==> config.mk <==
export PLATFORM = asap7
export DESIGN_NAME = wishbone_mem_master
export DESIGN_NICKNAME = d
export VERILOG_FILES = /design/src/rtl/wishbone_mem_master.sv
export SDC_FILE = /design/constraint.sdc
export NUM_CORES = 1
export LEC_CHECK = 0
export ABC_CLOCK_PERIOD_IN_PS = 303
export BUFFER_PORTS_ARGS = -buffer_cell BUFx3_ASAP7_75t_R
export CORE_ASPECT_RATIO = 1.2
export CORE_MARGIN = 1
export CORE_UTILIZATION = 25
export CORNER = BC
export CTS_CLUSTER_DIAMETER = 20
export DETAILED_ROUTE_END_ITERATION = 16
export PLACE_DENSITY_LB_ADDON = 0.15
export RECOVER_POWER = 50
export SKIP_LAST_GASP = 1
export SLEW_MARGIN = 10
export SYNTH_ARGS = -nofsm -noshare
export SYNTH_HDL_FRONTEND = slang
export SYNTH_SLANG_ARGS = --single-unit
==> constraint.sdc <==
# times in ps, capacitances in fF
create_clock -name clk -period 303 [get_ports clk]
set_input_delay 0 -clock clk [delete_from_list [all_inputs] [get_ports clk]]
set_output_delay 0 -clock clk [all_outputs]
set_load 2 [all_outputs]
==> src/rtl/wishbone_mem_master.sv <==
// Wishbone classic master moving cmd_count words between a stream port and the bus.
// Each word is one registered strobe, with a GAP cycle between words and a per-strobe ack timeout.
module wishbone_mem_master #(
  parameter int          TIMEOUT = 255,
  parameter logic [3:0]  SEL     = 4'hF
) (
  input  logic        clk,
  input  logic        rst,
  input  logic        cmd_start,
  input  logic        cmd_write,
  input  logic [31:0] cmd_addr,
  input  logic [15:0] cmd_count,
  output logic        cmd_busy,
  output logic        cmd_done,
  output logic        cmd_error,
  input  logic [31:0] wr_data,
  input  logic        wr_valid,
  output logic        wr_ready,
  output logic [31:0] rd_data,
  output logic        rd_valid,
  output logic        wbm_we_o,
  output logic        wbm_cyc_o,
  output logic        wbm_stb_o,
  output logic [3:0]  wbm_sel_o,
  output logic [31:0] wbm_adr_o,
  output logic [31:0] wbm_dat_o,
  input  logic [31:0] wbm_dat_i,
  input  logic        wbm_ack_i,
  input  logic        wbm_int_i,
  output logic        irq_pulse
);

  typedef enum logic [2:0] {IDLE, WDATA, STROBE, GAP, FINISH} state_t;

  localparam logic [15:0] WAIT_LAST = 16'(TIMEOUT - 1);

  state_t      state, next_state;
  logic        write_q;
  logic [15:0] cnt_q, wait_q;
  logic        int_s, int_p;

  logic        start, ack_take, accept, timeout, eff_write;
  logic        busy_d, done_d, cyc_d, stb_d, we_d, rdy_d, rdv_d, err_d, write_d;
  logic [3:0]  sel_d;
  logic [31:0] adr_d, dat_d, rdd_d;
  logic [15:0] cnt_d, wait_d;

  assign start     = (state == IDLE) && cmd_start;
  assign ack_take  = (state == STROBE) && wbm_ack_i;
  assign accept    = (state == WDATA) && wr_valid && wr_ready;
  assign timeout   = (state == STROBE) && !wbm_ack_i && (wait_q == WAIT_LAST);
  // The latched direction is not valid yet in the cycle the command is taken.
  assign eff_write = (state == IDLE) ? cmd_write : write_q;

  always_ff @(posedge clk or posedge rst) begin
    if (rst) state <= IDLE;
    else     state <= next_state;
  end

  always_comb begin
    next_state = state;
    case (state)
      IDLE:    if (cmd_start) begin
                 if (cmd_count == 16'd0) next_state = FINISH;
                 else if (cmd_write)     next_state = WDATA;
                 else                    next_state = STROBE;
               end
      WDATA:   if (accept) next_state = STROBE;
      STROBE:  if (wbm_ack_i)   next_state = (cnt_q == 16'd1) ? FINISH : GAP;
               else if (timeout) next_state = FINISH;
      GAP:     next_state = write_q ? WDATA : STROBE;
      FINISH:  next_state = IDLE;
      default: next_state = IDLE;
    endcase
  end

  always_comb begin
    busy_d  = (next_state != IDLE);
    done_d  = (next_state == FINISH);
    cyc_d   = (next_state == WDATA) || (next_state == STROBE) || (next_state == GAP);
    stb_d   = (next_state == STROBE);
    we_d    = stb_d && eff_write;
    sel_d   = stb_d ? SEL : 4'h0;
    rdy_d   = (next_state == WDATA);
    write_d = start ? cmd_write : write_q;
    adr_d   = start ? cmd_addr : (ack_take ? wbm_adr_o + 32'd1 : wbm_adr_o);
    cnt_d   = start ? cmd_count : (ack_take ? cnt_q - 16'd1 : cnt_q);
    dat_d   = accept ? wr_data : wbm_dat_o;
    rdv_d   = ack_take && !write_q;
    rdd_d   = rdv_d ? wbm_dat_i : rd_data;
    err_d   = start ? 1'b0 : (timeout ? 1'b1 : cmd_error);
    if ((next_state == STROBE) && (state != STROBE)) wait_d = 16'd0;
    else if ((state == STROBE) && !wbm_ack_i)        wait_d = wait_q + 16'd1;
    else                                             wait_d = wait_q;
  end

  always_ff @(posedge clk or posedge rst) begin
    if (rst) begin
      cmd_busy  <= 1'b0;
      cmd_done  <= 1'b0;
      cmd_error <= 1'b0;
      wr_ready  <= 1'b0;
      rd_data   <= '0;
      rd_valid  <= 1'b0;
      wbm_we_o  <= 1'b0;
      wbm_cyc_o <= 1'b0;
      wbm_stb_o <= 1'b0;
      wbm_sel_o <= '0;
      wbm_adr_o <= '0;
      wbm_dat_o <= '0;
      write_q   <= 1'b0;
      cnt_q     <= '0;
      wait_q    <= '0;
    end else begin
      cmd_busy  <= busy_d;
      cmd_done  <= done_d;
      cmd_error <= err_d;
      wr_ready  <= rdy_d;
      rd_data   <= rdd_d;
      rd_valid  <= rdv_d;
      wbm_we_o  <= we_d;
      wbm_cyc_o <= cyc_d;
      wbm_stb_o <= stb_d;
      wbm_sel_o <= sel_d;
      wbm_adr_o <= adr_d;
      wbm_dat_o <= dat_d;
      write_q   <= write_d;
      cnt_q     <= cnt_d;
      wait_q    <= wait_d;
    end
  end

  // Interrupt edge is taken on the sampled copy, so the pulse trails the input by a clock.
  always_ff @(posedge clk or posedge rst) begin
    if (rst) begin
      int_s     <= 1'b0;
      int_p     <= 1'b0;
      irq_pulse <= 1'b0;
    end else begin
      int_s     <= wbm_int_i;
      int_p     <= int_s;
      irq_pulse <= int_s && !int_p;
    end
  end

endmodule

==> flow_summary.toml, run 1 <==
[die]
dieArea_um2 = 517
die_w_um = 20.9
core_um2 = 424
start_util_pct = 25.4
die_y_um = 24.7
num_rows = 83
io_pins = 228

[timing]
fmax_mhz = 4040
min_period_over_period_pct = 81.6
setup_tns_ps = 0
rsz0062_at_grt = "false"
period_minus_slack_ps = 247
worstMarginPinSlew_ps = 380
hold_viol_final = 0
slew_headroom_pct = -18.9
setup_viol = 0
finClkSkew_ps = 5.66
slew_violations = 102

[clock_tree]
cts_sinks = 143
cts_resized = 0
cts_made_buffers = 17
cts_tree = "built"
h-tree-depth = 4
postCtsSetupBuffers = 0
clock_latency_ps = 61
root_buffer = "BUFx8"
clk_pin_slew_ps = 10
clockBufferDepth = 2

[global_routing]
grt.overflow.total = 0
grt_pass1_vias = 9012
grt_pass1_wl_mm = 4.69
grt_max_degree = 102
grt_usage_pct = 7.14

[placed_design]
dp.cells = 1252
gp_congestion = 0.542
dp.final_hpwl_mm = 2.14
port_buffers = 227
placed_area_um2 = 137

[setup_path]
crit_top_cell = "BUFx3"
critical_path_class = "register to register"
arrival_ps = 291
cp-end-kind = "register"
cp_slowest_stage_delay_ps = 42
cp_top_family = "buffers and inverters"
critPathRequiredTime_ps = 346
cp-start-kind = "register"
path_cells = "BUFx3 -> INVx1 -> AND3x1 -> BUFx3 -> AND5x1 -> XNOR2x2 -> AO21x1 -> BUFx2"
path_buf_inv = 4
cp_slowest_cell = "AND3x1"
cp_max_fo = 11

[route]
routed-via-count = 10440
wl_m2_mm = 1.22
dr_wl_m4_um = 251
first_pass_iters = 4
routedWlPerCell_um = 1.79
vias_per_cell = 5.85
drt-total-wl_mm = 3.21
wl_m3_mm = 1.60
ant_nets = 0
drcViolationCount = 0
drt_iter0_drc = 175

[power_and_ir_drop]
p_per_area_nw_per_um2 = 25100
irDropWorstVdd_uv = 9760
design_power_total_w = 0.00449
p_leak_nw = 93.5

[final_layout]
diodes = 0
final_cells = 1786
layout-drive-gt1-share_pct = 57.2
fin_util_pct = 42.3
nets = 1727
synthToLayoutAreaGrowth_pct = 66.7
postLayoutCellArea_um2 = 179

[synth]
synth_area_um2 = 108
ys.flop_type = "DFFASRHQNx1"
ys_seq_area_share_pct = 50.4
synth.most_common_cell = "DFFASRHQNx1"
synthArstFlopShare_pct = 100
synth_cells = 747
synth.ff_latch_count = 143
synth.largest_area_cell = "DFFASRHQNx1"
synth_warnings = 1
synth_cell_types = 37
synthTopCellsByCount = "143 x DFFASRHQNx1, 130 x INVx1, 66 x OA21x2"
avgSynthCellArea_um2 = 0.144
synthTopCellsByArea = "DFFASRHQNx1 50%, OA21x2 6.3%, INVx1 5.3%"
synth.top_cell.area_share_pct = 50.4

[job]
drv_cap = 1

[worst_hold_path]
hp-class = "input port to register"

[status]
status = "finished with violations"
violations = "max-capacitance violations, max-slew violations"
where the power goes:
group / switching (W) / total [W] / internal [W]
Sequential: 0.000228 / 0.00134 / 0.00112
Clock: 0.000334 / 0.000929 / 0.000595
Combinational: 0.000951 / 0.00222 / 0.00127
Total: 0.00151 / 0.00449 / 0.00298
tightest hold or removal path, stage by stage:
cell	delay [ps]
BUFx2	11
BUFx3	13
AND3x1	12
AND2x2	14
AO221x1	20
metrics by stage:
| stage | worst slack [ps] | hold WS [ps] |
|---|---|---|
| floorplan | 35.7 | -9.97 |
| global placement | 65.2 | 0.268 |
| detailed placement | 65.1 | 0.530 |
| CTS | 59.7 | -43.7 |
| global route | 48.3 | 0.204 |
| finish | 55.6 | 0.985 |
state kept, by name (all words and copies together), names as in the netlist, 3 cells and up:
| name | flops |
|---|---|
| wait_q | 16 |
| wbm_dat_o | 32 |
| rd_data | 32 |
| state | 3 |
| wbm_adr_o | 32 |
| cnt_q | 16 |
metal layers:
metal | vias to the layer above | track usage, % | part of all wire [%]
M7 | - | 0 | 0
M6 | 0 | 0 | 0
M5 | 0 | 2.92 | 4.3
M4 | 125 | 2.48 | 7.8
M3 | 491 | 14.4 | 50
M2 | 5713 | 15.2 | 38
M1 | 4111 | - | -
what timing repair did:
action / in CTS / in global routing
hold buffers: 258 / 245
setup endpoints to repair: 0 / 0
endpoints found under the hold margin: 250 / 127
worst paths after layout:
check,start,to,slack [ps],depth (start not counted)
min in group asynchronous,rst,rd_data[10]$_DFFE_PP0P_,12,7
worst min register to register,int_s$_DFF_PP0_,int_p$_DFF_PP0_,34,1
worst min-delay path,cmd_start,state[0]$_DFF_PP0_,1,5
worst max-delay path,state[1]$_DFF_PP0_,cnt_q[7]$_DFFE_PP0P_,56,8
max in group asynchronous,rst,cnt_q[10]$_DFFE_PP0P_,140,7
worst max register to register,state[1]$_DFF_PP0_,cnt_q[7]$_DFFE_PP0P_,56,8
logic make-up after synthesis:
logic type / synth area share (%)
XOR/XNOR: 2.12
other: 0.0407
flip-flops: 50.4
AO/OA/AOI/OAI: 20.4
AND/OR/NAND/NOR: 18.6
buffers and inverters: 8.39
final cells by class:
type / count / area [um2]
fillers: 2195 / 244
repair buffers: 744 / 57.1
flip-flops and latches: 143 / 54.2
multi-input cells: 429 / 44.3
tie cells: 143 / 6.25
clock buffers: 22 / 6.20
inverters: 130 / 5.69
well taps: 166 / 4.84
clock inverters: 9 / 0.685
cell usage in the layout (no fill, tap or decap), types with 3 or more instances in the layout:
master       synthesis  final
AOI21x1              4      4
NOR2x1              12     12
AND3x1              22     22
NAND2x1             46     46
AO21x1              62     62
OA21x2              66     66
BUFx16f              0     16
OR4x1               21     20
AND4x1              15     15
OR5x1                9      9
OA211x2             19     19
OR3x1               28     28
INVx1              130    130
INVx3                0      7
OAI21x1              9      9
AND5x1               4      4
BUFx3                4    184
AND2x2              31     31
OR2x2               16     16
NOR3x1               4      4
XNOR2x2              6      6
AO32x1               8      8
AOI211x1             4      4
TIEHIx1              1    143
AO221x1             19     19
DFFASRHQNx1        143    143
BUFx2               39    559
BUFx8                0      3
AO22x1               7      7
XOR2x2               6      6
No activity file was read; power rests on OpenSTA's default activity.
==> run 2, diff against run 1 <==
--- a/config.mk
+++ b/config.mk
@@ -5,7 +5,7 @@
 export SDC_FILE = /design/constraint.sdc
 export NUM_CORES = 1
 export LEC_CHECK = 0
-export ABC_CLOCK_PERIOD_IN_PS = 303
+export ABC_CLOCK_PERIOD_IN_PS = 247
 export BUFFER_PORTS_ARGS = -buffer_cell BUFx3_ASAP7_75t_R
 export CORE_ASPECT_RATIO = 1.2
 export CORE_MARGIN = 1
==> constraint.sdc (replaced) <==
# times in ps, capacitances in fF
create_clock -name clk -period 247 [get_ports clk]
set_input_delay 0 -clock clk [delete_from_list [all_inputs] [get_ports clk]]
set_output_delay 0 -clock clk [all_outputs]
set_load 2 [all_outputs]
==> flow_summary.toml, run 2 (synthesis gave the netlist of run 1 again) <==
[clock_tree]
h-tree-depth = 4
clock_latency_ps = 60
clockBufferDepth = 2
clk_pin_slew_ps = 10
cts_made_buffers = 17
cts_tree = "built"
root_buffer = "BUFx8"
cts_sinks = 143

[route]
dr_wl_m4_um = 260
drt-total-wl_mm = 3.20
first_pass_iters = 4
drcViolationCount = 0
wl_m3_mm = 1.56
wl_m2_mm = 1.24
ant_nets = 0
routed-via-count = 10482
drt_iter0_drc = 199
vias_per_cell = 5.84
routedWlPerCell_um = 1.78

[die]
die_y_um = 24.7
io_pins = 228
dieArea_um2 = 517
num_rows = 83
core_um2 = 424
start_util_pct = 25.4
die_w_um = 20.9

[final_layout]
nets = 1734
layout-drive-gt1-share_pct = 57.4
layout_commonest_cell = "BUFx2"
seq_area_um2 = 54.2
synthToLayoutAreaGrowth_pct = 67.8
reg.largest.list = "rd_data: 32 flops, wbm_adr_o: 32 flops, wbm_dat_o: 32 flops"
final_cell_mix = "546 x BUFx2, 202 x BUFx3, 143 x DFFASRHQNx1, 143 x TIEHIx1, 130 x INVx1"
num-fill-cells = 2218
multi_input_area_um2 = 44.3
diodes = 0

[placed_design]
dp.final_hpwl_mm = 2.15
gp_congestion = 0.557
port_buffers = 227

[setup_path]
cp-start-kind = "register"
critPathLaunch = "wbm_adr_o[5]$_DFFE_PP0P_"
r2r-start = "wbm_adr_o[5]$_DFFE_PP0P_"
critical_path_class = "register to register"
critPathRequiredTime_ps = 292
crit-reg2reg-capture = "wbm_adr_o[11]$_DFFE_PP0P_"
reg2reg_depth = 6
cp_max_fo = 7
arrival_ps = 286
crit_path_end = "wbm_adr_o[11]$_DFFE_PP0P_"
r2r_slack_ps = 5
cp-end-kind = "register"

[power_and_ir_drop]
irDropWorstVdd_uv = 9960
p_leak_nw = 94.9
p_per_area_nw_per_um2 = 30800

[global_routing]
grt_max_degree = 53
grt_usage_pct = 7.02
grt_pass1_vias = 8962
grt_pass1_wl_mm = 4.64
grt.overflow.total = 0

[timing]
fmax_mhz = 4140
min_period_over_period_pct = 97.9
period_minus_slack_ps = 242
setup_viol = 0
slew_violations = 0
finClkSkew_ps = 5.15
slew_headroom_pct = 40.7
hold_viol_final = 0
holdWs_ps = 1.99
setup_tns_ps = 0
worstMarginPinSlew_ps = 190
rsz0062_at_grt = "false"

[status]
status = "finished, final reports clean"

[worst_hold_path]
hp-class = "input port to register"

[job]
drv_cap = 0
run 2: final cells by class:
cell class	instances	share of cell area, %
inverter	130	3.15
clock buffer	21	3.27
timing repair buffer	751	32.1
clock inverter	11	0.655
tie	143	3.47
tap	166	2.68
sequential	143	30.1
multi-input combinational	429	24.6
run 2: routing by layer:
metal / up-vias / track usage [%]
M1: 4128 / -
M2: 5710 / 15.4
M3: 503 / 14.1
M4: 139 / 2.44
M5: 2 / 2.49
M6: 0 / 0
M7: - / 0
run 2: what timing repair did:
item                                    in CTS  in global routing
hold buffers                               261                236
setup buffers                                0                  2
resized for setup                            0                  1
hold endpoints to repair                   272                123
endpoints found under the setup margin       0                 15
run 2: worst min-delay path by stage:
stage                start                   endpoint  slack (ps)  cells past startpoint
2_1_floorplan    wbm_int_i            int_s$_DFF_PP0_         -10                      0
3_3_place_gp     wbm_int_i            int_s$_DFF_PP0_         0.3                      1
3_5_place_dp     wbm_int_i            int_s$_DFF_PP0_         0.3                      1
4_1_cts        cmd_addr[2]   wbm_adr_o[2]$_DFFE_PP0P_         -43                      2
5_1_grt        wr_data[23]  wbm_dat_o[23]$_DFFE_PP0P_       -0.02                      6
6_report       wr_data[29]  wbm_dat_o[29]$_DFFE_PP0P_           2                      6
run 2: critical path: stages (launching register included):
cell,delay (ps)
DFFASRHQNx1,49
OR4x1,36
OR5x1,56
OR4x1,40
OAI21x1,10
OA211x2,21
BUFx2,13
run 2: through the flow:
| step | total power (W) | area, um2 | cells | utilization (%) | setup WS [ps] |
|---|---|---|---|---|---|
| 2_1_floorplan | 0.00321 | 114 | 889 | - | 22.7 |
| 3_3_place_gp | 0.00393 | 138 | 1263 | 32.5 | 18.1 |
| 3_5_place_dp | 0.00393 | 138 | 1263 | 32.5 | 17.5 |
| 4_1_cts | 0.00545 | 164 | 1556 | 38.7 | 8.59 |
| 5_1_grt | 0.00577 | 180 | 1794 | 42.6 | 2.26 |
| 6_report | 0.00556 | 180 | 1794 | 42.6 | 5.30 |
run 2: report_power, final:
group	switching (W)	internal [W]
Sequential	0.000255	0.00137
Clock	0.000435	0.000704
Combinational	0.00121	0.00160
Total	0.00190	0.00367
==> run 3, diff against run 2 <==
--- a/config.mk
+++ b/config.mk
@@ -9,7 +9,7 @@
 export BUFFER_PORTS_ARGS = -buffer_cell BUFx3_ASAP7_75t_R
 export CORE_ASPECT_RATIO = 1.2
 export CORE_MARGIN = 1
-export CORE_UTILIZATION = 25
+export CORE_UTILIZATION = 54
 export CORNER = BC
 export CTS_CLUSTER_DIAMETER = 20
 export DETAILED_ROUTE_END_ITERATION = 16
==> flow_summary.toml, run 3 (synthesis gave the netlist of run 1 again) <==
[status]
status = "finished with violations"
violations = "negative setup slack"

[setup_path]
cp_slowest_cell = "DFFASRHQNx1"
critical_path_class = "register to register"
crit_top_cell = "BUFx3"
reg2reg_depth = 8
r2r_slack_ps = -5
cp-end-kind = "register"
critPathRequiredTime_ps = 295
arrival_ps = 300
r2r-start = "state[0]$_DFF_PP0_"
path_cells = "BUFx3 -> AND2x2 -> AND3x1 -> BUFx6f -> BUFx3 -> AO21x1 -> OA21x2 -> BUFx2"
cp-start-kind = "register"
cp_slowest_stage_delay_ps = 46
cp_max_fo = 32
crit-reg2reg-capture = "rd_data[15]$_DFFE_PP0P_"

[final_layout]
diodes = 0
layout_commonest_cell = "BUFx2"
synthToLayoutAreaGrowth_pct = 65.9
nets = 1760
num-fill-cells = 519
final_cell_mix = "563 x BUFx2, 212 x BUFx3, 143 x DFFASRHQNx1, 143 x TIEHIx1, 130 x INVx1"
postLayoutCellArea_um2 = 178
fin_util_pct = 91.8
reg.largest.list = "rd_data: 32 flops, wbm_adr_o: 32 flops, wbm_dat_o: 32 flops"
layout-drive-gt1-share_pct = 58.0
multi_input_area_um2 = 44.3
seq_area_um2 = 54.2

[timing]
setup_tns_ps = -80.8
slew_headroom_pct = 25.7
min_period_over_period_pct = 102
postLayoutSetupSlackWorst_ps = -4.87
finClkSkew_ps = 4.74
hold_viol_final = 0
slew_violations = 0
worstMarginPinSlew_ps = 238
setup_viol = 31
period_minus_slack_ps = 252
fmax_mhz = 3970
holdWs_ps = 1.37

[global_routing]
grt_pass1_wl_mm = 4.63
grt_max_degree = 71
grt.overflow.total = 0
grt_pass1_vias = 9292
grt_usage_pct = 13.8

[placed_design]
dp.final_hpwl_mm = 1.84
placed_area_um2 = 136
gp_congestion = 0.572
port_buffers = 227

[power_and_ir_drop]
irDropWorstVdd_uv = 10600
p_leak_nw = 93.7
p_per_area_nw_per_um2 = 30600
design_power_total_w = 0.00546

[worst_hold_path]
hp-class = "input port to register"
hp-start = "cmd_addr[28]"
hold_end = "wbm_adr_o[28]$_DFFE_PP0P_"
holdPathStages = 6

[route]
drcViolationCount = 0
first_pass_iters = 4
routedWlPerCell_um = 2.39
vias_per_cell = 7.02
routed-via-count = 12381
drt_iter0_drc = 393
wl_m2_mm = 1.07
ant_nets = 0
drt-total-wl_mm = 4.22
top_layer_used = "M7"
wl_m3_mm = 2.14
dr_wl_m4_um = 700

[job]
drv_cap = 0

[clock_tree]
cts_tree = "built"
clk_pin_slew_ps = 13
h-tree-depth = 4
clock_latency_ps = 64
clockBufferDepth = 2
root_buffer = "BUFx4"
postCtsSetupBuffers = 0
cts_made_buffers = 17
cts_sinks = 143

[die]
die_w_um = 14.9
io_pins = 228
start_util_pct = 55.3
num_rows = 56
die_y_um = 17.5
dieArea_um2 = 260
core_um2 = 194
-- run 3: repair_timing --
| action | CTS | global route |
|---|---|---|
| endpoints found under the hold margin | 273 | 130 |
| setup endpoints to repair | 0 | 0 |
| gates resized for setup | 0 | 0 |
| hold buffers | 251 | 274 |
-- run 3: layer usage --
metal	up-vias	GRT usage [%]
M1	4177	-
M2	6230	29.6
M3	1670	29.6
M4	296	4.21
M5	6	4.21
M6	2	0
M7	-	0
-- run 3: stage by stage --
step           worst slack, ps  cells
3_3_place_gp              21.1   1209
6_report                 -4.87   1764
3_5_place_dp              20.9   1209
4_1_cts                   13.6   1490
2_1_floorplan             22.7    889
5_1_grt                  -4.62   1764
-- run 3: power by group --
group	internal, W	switching (W)	total [W]
Sequential	0.00136	0.000306	0.00167
Combinational	0.00162	0.00134	0.00296
Clock	0.000439	0.000388	0.000828
-- run 3: critical path, delay by kind of cell (launching register included) --
| kind | cells | cell delay, ps |
|---|---|---|
| buffers and inverters | 4 | 92 |
| flip-flops | 1 | 46 |
| AND/OR/NAND/NOR | 2 | 44 |
| AO/OA/AOI/OAI | 2 | 39 |
-- run 3: cell type report --
class,instances,share of cell area (%)
repair buffers,777,33.6
flip-flops and latches,143,30.4
multi-input cells,429,24.8
tie cells,143,3.51
inverters,130,3.19
clock buffers,18,2.02
well taps,112,1.83
clock inverters,12,0.703
-- run 3: how the worst max path moves through the flow --
stage | end | startpoint
finish | rd_data[15]$_DFFE_PP0P_ | state[0]$_DFF_PP0_
global route | rd_data[2]$_DFFE_PP0P_ | state[0]$_DFF_PP0_
CTS | wbm_adr_o[23]$_DFFE_PP0P_ | wbm_adr_o[0]$_DFFE_PP0P_
detailed placement | wait_q[9]$_DFFE_PP0P_ | wait_q[3]$_DFFE_PP0P_
global placement | wait_q[9]$_DFFE_PP0P_ | wait_q[3]$_DFFE_PP0P_
floorplan | wait_q[7]$_DFFE_PP0P_ | wait_q[0]$_DFFE_PP0P_
